**config.mk**
```make
export PLATFORM = asap7
export DESIGN_NAME = reg_wb_arbiter
export DESIGN_NICKNAME = d
export VERILOG_FILES = /design/src/rtl/reg_wb_arbiter.sv
export SDC_FILE = /design/constraint.sdc
export NUM_CORES = 1
export LEC_CHECK = 0
export BUFFER_PORTS_ARGS = -buffer_cell BUFx2_ASAP7_75t_R
export CAP_MARGIN = 25
export CORE_AREA = 1.2 1.2 15.3 15.5
export CORNER = TC
export DETAILED_ROUTE_END_ITERATION = 6
export DIE_AREA = 0 0 16.5 16.7
export GPL_TIMING_DRIVEN = 0
export PLACE_DENSITY = 0.71
export SLEW_MARGIN = 20
export SYNTH_ARGS = -nofsm -noshare
export SYNTH_HDL_FRONTEND = slang
export SYNTH_SLANG_ARGS = --single-unit
```
**constraint.sdc**
```tcl
# times in ps, capacitances in fF
create_clock -name Clock -period 240 [get_ports Clock]
set_input_delay 36 -clock Clock [delete_from_list [all_inputs] [get_ports Clock]]
set_output_delay 36 -clock Clock [all_outputs]
set_load 0.5 [all_outputs]
```
**src/rtl/reg_wb_arbiter.sv**
```systemverilog
// Register-file writeback arbiter: one buffered entry each for the ALU and load paths, oldest first.
// Optional WB_PENDING_EN macro adds a registered bitmap of registers with buffered writes.
module reg_wb_arbiter #(
  parameter int DW = 32,
  parameter int AW = 5
) (
  input  logic          Clock,
  input  logic          nReset,
  input  logic          ExReq,
  input  logic [AW-1:0] ExAddr,
  input  logic [DW-1:0] ExData,
  output logic          ExAck,
  input  logic          MemReq,
  input  logic [AW-1:0] MemAddr,
  input  logic [DW-1:0] MemData,
  output logic          MemAck,
  output logic          RegWrite,
  output logic [AW-1:0] RdAddr,
  output logic [DW-1:0] RdData,
  output logic [31:0]   Pending
);

  logic          ex_vld_q, ex_vld_d, mem_vld_q, mem_vld_d;
  logic [AW-1:0] ex_addr_q, ex_addr_d, mem_addr_q, mem_addr_d;
  logic [DW-1:0] ex_data_q, ex_data_d, mem_data_q, mem_data_d;
  logic          ex_older_q, ex_older_d;
  logic          regwrite_q, regwrite_d;
  logic [AW-1:0] rdaddr_q, rdaddr_d;
  logic [DW-1:0] rddata_q, rddata_d;
  logic          grant_ex, grant_mem, ex_load, mem_load, ex_keep, mem_keep;

  always_comb begin
    // ex_older_q set means the Ex entry was accepted strictly before the Mem entry.
    grant_mem  = mem_vld_q & (~ex_vld_q | ~ex_older_q);
    grant_ex   = ex_vld_q & (~mem_vld_q | ex_older_q);

    // Writes to r0 are acknowledged and dropped, independent of buffer occupancy.
    ExAck      = nReset & ExReq & ((ExAddr == '0) | ~ex_vld_q | grant_ex);
    MemAck     = nReset & MemReq & ((MemAddr == '0) | ~mem_vld_q | grant_mem);
    ex_load    = ExAck & (ExAddr != '0);
    mem_load   = MemAck & (MemAddr != '0);
    ex_keep    = ex_vld_q & ~grant_ex;
    mem_keep   = mem_vld_q & ~grant_mem;

    ex_vld_d   = ex_load | ex_keep;
    mem_vld_d  = mem_load | mem_keep;
    ex_addr_d  = ex_load ? ExAddr : ex_addr_q;
    ex_data_d  = ex_load ? ExData : ex_data_q;
    mem_addr_d = mem_load ? MemAddr : mem_addr_q;
    mem_data_d = mem_load ? MemData : mem_data_q;

    // A same-cycle pair leaves the bit clear, so Mem wins the tie.
    ex_older_d = ex_keep & (mem_load | ex_older_q);

    regwrite_d = grant_ex | grant_mem;
    rdaddr_d   = rdaddr_q;
    rddata_d   = rddata_q;
    if (grant_mem) begin
      rdaddr_d = mem_addr_q;
      rddata_d = mem_data_q;
    end else if (grant_ex) begin
      rdaddr_d = ex_addr_q;
      rddata_d = ex_data_q;
    end
  end

  always_ff @(posedge Clock) begin
    if (!nReset) begin
      ex_vld_q   <= 1'b0;
      mem_vld_q  <= 1'b0;
      ex_older_q <= 1'b0;
      regwrite_q <= 1'b0;
      rdaddr_q   <= '0;
      rddata_q   <= '0;
    end else begin
      ex_vld_q   <= ex_vld_d;
      mem_vld_q  <= mem_vld_d;
      ex_older_q <= ex_older_d;
      regwrite_q <= regwrite_d;
      rdaddr_q   <= rdaddr_d;
      rddata_q   <= rddata_d;
    end
  end

  always_ff @(posedge Clock) begin
    ex_addr_q  <= ex_addr_d;
    ex_data_q  <= ex_data_d;
    mem_addr_q <= mem_addr_d;
    mem_data_q <= mem_data_d;
  end

  assign RegWrite = regwrite_q;
  assign RdAddr   = rdaddr_q;
  assign RdData   = rddata_q;

`ifdef WB_PENDING_EN
  logic [31:0] pend_q, pend_d;

  always_comb begin
    pend_d = '0;
    for (int i = 1; i < 32; i++) begin
      pend_d[i] = (ex_vld_d && (32'(ex_addr_d) == 32'(i))) ||
                  (mem_vld_d && (32'(mem_addr_d) == 32'(i)));
    end
  end

  always_ff @(posedge Clock) begin
    if (!nReset) pend_q <= '0;
    else         pend_q <= pend_d;
  end

  assign Pending = pend_q;
`else
  assign Pending = 32'd0;
`endif

endmodule

```
==> flow_summary_export.csv <==
group,metric,value,unit
critical_path,regToRegStartpoint,"ex_older_q$_SDFF_PN0_",
critical_path,cp.required,204,ps
sta,slew_headroom,81.39,%
placement,dp.cells,755,
critical_path,cpPeakStageDelay,57,ps
min_path,worst_hold_path_type,"input pin to register",
global_route,grt_max_degree,17,
global_route,grt_pass1_vias,5199,
job,maxCapViolCount,0,
sta,worst_slack,-33.49,ps
sta,finalSetupViolCount,25,
critical_path,cp-end-kind,"primary output",
detailed_routing,dr.pass1.iters,3,
power_and_ir_drop,power.leakage,94.31,nW
synthesis,ys_warn_count,1,
sta,slew_viol_final,0,
min_path,worstHoldEndpoint,"mem_vld_q$_SDFF_PN0_",
global_route,grt_usage,7.138,%
critical_path,crit_start,"mem_vld_q$_SDFF_PN0_",
detailed_routing,drc,0,
cts,tritoncts,"built",
sta,fin_crit_sh,114.0,%
detailed_routing,via_per_inst,5.559,
critical_path,cp_data_arrival_time,237,ps
cts,cts_inserted_buffers,17,
cells_and_area,antenna_cells,0,
detailed_routing,vias,5337,
critical_path,worstPathCellList,"OR2x2 > OR2x6 > OA21x2 > BUFx3",
sta,fmax,3.656,GHz
cells_and_area,synthToLayoutAreaGrowth,50.62,%
sta,hold_slack,3.701,ps
cells_and_area,fin_cells,960,
sta,hold_viol,0,
synthesis,netlist_area,67.83,sq um
critical_path,critical_path_class,"register to primary output",
placement,gp_congestion,0.5197,
cells_and_area,final.fill_count,1015,
placement,post-place-ws,-19.60,ps
detailed_routing,m4_length,150,um
synthesis,netlist_instances,503,
placement,port_buffers,117,
synthesis,yosys_most_used_dff,"DFFHQNx1",
die,row_count,52,
cts,cts_buffer_depth,2,
die,core_area,197.1,sq um
detailed_routing,drt_iter0_markers,90,
power_and_ir_drop,ir_worst_vdd,6.271,mV
synthesis,async_flop_share,0,%
sta,tightestPinTransition,59.57,ps
detailed_routing,drt-total-wl,1613,um
die,die_h,16.70,um
detailed_routing,m2Wirelength,619,um
global_route,grt_remaining_overflow,0,
synthesis,yosysTopAreaCellShare,49.44,%
outcome,status,"finished with violations",
cts,clk_pin_slew,14,ps
critical_path,rr_endpoint,"mem_data_q[1]$_DFFE_PP_",
critical_path,reg2reg_slack,-16,ps
synthesis,yosysTopAreaCell,"DFFHQNx1",
detailed_routing,m3_length,763,um
power_and_ir_drop,power.total,1.846,mW
outcome,failed_checks,"setup timing",
sta,min_period,273.5,ps
sta,rsz0062_at_grt,"yes",
die,die-area,275.6,sq um
critical_path,cp_slowest_cell,"DFFHQNx1",
synthesis,syn_avg_cell_area,0.1348,sq um
synthesis,yosysSeqAreaShare,49.44,%
die,fp.dieW,16.50,um
synthesis,synth_cell_types,22,
critical_path,reg2reg_depth,8,
placement,dp_hpwl,1098,um
min_path,worstHoldStart,"nReset",
cts,cts.sinks,115,
detailed_routing,drtAntennaViolNets,0,
die,io_pins,150,
cts,cts_max_level,4,
power_and_ir_drop,powerDensity,18070,nW/um^2
synthesis,synth_area_leaders,"DFFHQNx1 49%, NAND2x1 9.8%, NOR2x1 9.0%",
synthesis,synth.most_common_cell,"DFFHQNx1",
cts,insertion_delay,82,ps
sta,clock-skew-final,5.126,ps
global_route,grt_pass1_wl,2469,um
detailed_routing,drt-wirelength-per-cell,1.680,um
synthesis,synth_commonest_cells,"115 x DFFHQNx1, 76 x NAND2x1, 70 x NOR2x1",
min_path,hold-path-cell-count,4,
cts,clock-root-buffer,"BUFx4",
critical_path,critPathLaunchType,"register",
critical_path,path_max_fanout,3,
sta,fin_tns_setup,-162.8,ps
cells_and_area,drive_above_1_share,50.47,%
cells_and_area,nets,921,
synthesis,synth_seq_cells,115,
die,start_util,34.41,%
worst max-delay path by stage:
stage | endpoint | slack (ps) | cells past startpoint
global placement | mem_data_q[24]$_DFFE_PP_ | -17 | 6
finish | ExAck | -33 | 4
CTS | ExAck | -36 | 4
global route | ExAck | -42 | 4
detailed placement | mem_data_q[26]$_DFFE_PP_ | -20 | 6
floorplan | mem_data_q[10]$_DFFE_PP_ | 4 | 6
worst max-delay path, delay by kind of cell, from the launching register on:
kind | cells | cell delay [ps]
buffers and inverters | 1 | 17
AOI/OAI and AO/OA | 1 | 24
and+or+nand+nor | 2 | 58
DFF | 1 | 57
cell type report:
class                   instances  area [sq um]  share of cell area, %
flip-flops and latches        115         33.53                  32.82
tie cells                      32         1.400                  1.370
repair buffers                291         21.97                  21.51
plain buffers                  62         7.305                  7.150
inverters                      50         2.245                  2.198
clock inverters                 5        0.4666                 0.4567
clock buffers                  27         6.080                  5.951
well taps                     104         3.033                  2.968
multi-input cells             274         26.13                  25.57
report_power, final:
group	internal, mW	switching [mW]	total (mW)
logic	0.194	0.123	0.316
registers	0.677	0.0509	0.728
clock network	0.545	0.256	0.801
total	1.42	0.430	1.85
layout by cell type, fill, tap and decap left out:
| cell type | n |
|---|---|
| BUFx10 | 20 |
| DFFHQNx1 | 115 |
| TIELOx1 | 32 |
| AND2x2 | 2 |
| INVx6 | 1 |
| BUFx2 | 310 |
| AO21x2 | 35 |
| OR3x2 | 1 |
| NAND2x1 | 76 |
| BUFx3 | 21 |
| OAI21x1 | 1 |
| INVx3 | 2 |
| OA21x2 | 3 |
| INVx5 | 3 |
| BUFx4 | 1 |
| BUFx6f | 10 |
| AO21x1 | 34 |
| INVx1 | 49 |
| AO32x1 | 42 |
| BUFx4f | 1 |
| BUFx12f | 13 |
| BUFx24 | 4 |
| AND3x1 | 1 |
| NOR2x2 | 1 |
| OR2x6 | 1 |
| OR2x2 | 1 |
| OA211x2 | 1 |
| AOI21x1 | 3 |
| OR5x1 | 2 |
| NOR2x1 | 69 |
| AND3x2 | 1 |
flip-flops by register name, summed over array words and instances (netlist names):
name	cells
ex_data_q	32
ex_addr_q	5
ex_vld_q	1
mem_addr_q	5
mem_vld_q	1
RdAddr	5
ex_older_q	1
RegWrite	1
mem_data_q	32
RdData	32
timing repair:
action | CTS | global route
endpoints found under the setup margin | 69 | 58
setup buffers | 6 | 9
cloned | 0 | 3
hold endpoints to repair | 76 | 0
hold buffers | 156 | 0
pin swaps | 2 | 3
gates resized for setup | 21 | 30
metal layers:
metal  GRT usage, %  share of wire, %  up-vias
M1                -                 -     2267
M2            14.97                38     2710
M3            14.03                47      269
M4            3.162               9.3       91
M5            2.805               5.0        0
M6                0                 0        0
M7                0                 0        -
per-stage QoR:
step,util (%),cell area [sq um]
6_report,51.83,102.2
2_1_floorplan,-,69.18
3_5_place_dp,40.96,80.74
5_1_grt,51.83,102.2
4_1_cts,50.56,99.67
3_3_place_gp,40.96,80.74
kinds of logic after synthesis:
group / Yosys count / share of synthesized area, %
flops: 115 / 49.44
buf+inv: 113 / 12.23
simple gates: 155 / 20.08
compound gates: 119 / 18.19
other cells: 1 / 0.06449
Power figures use the tool's default switching activity.
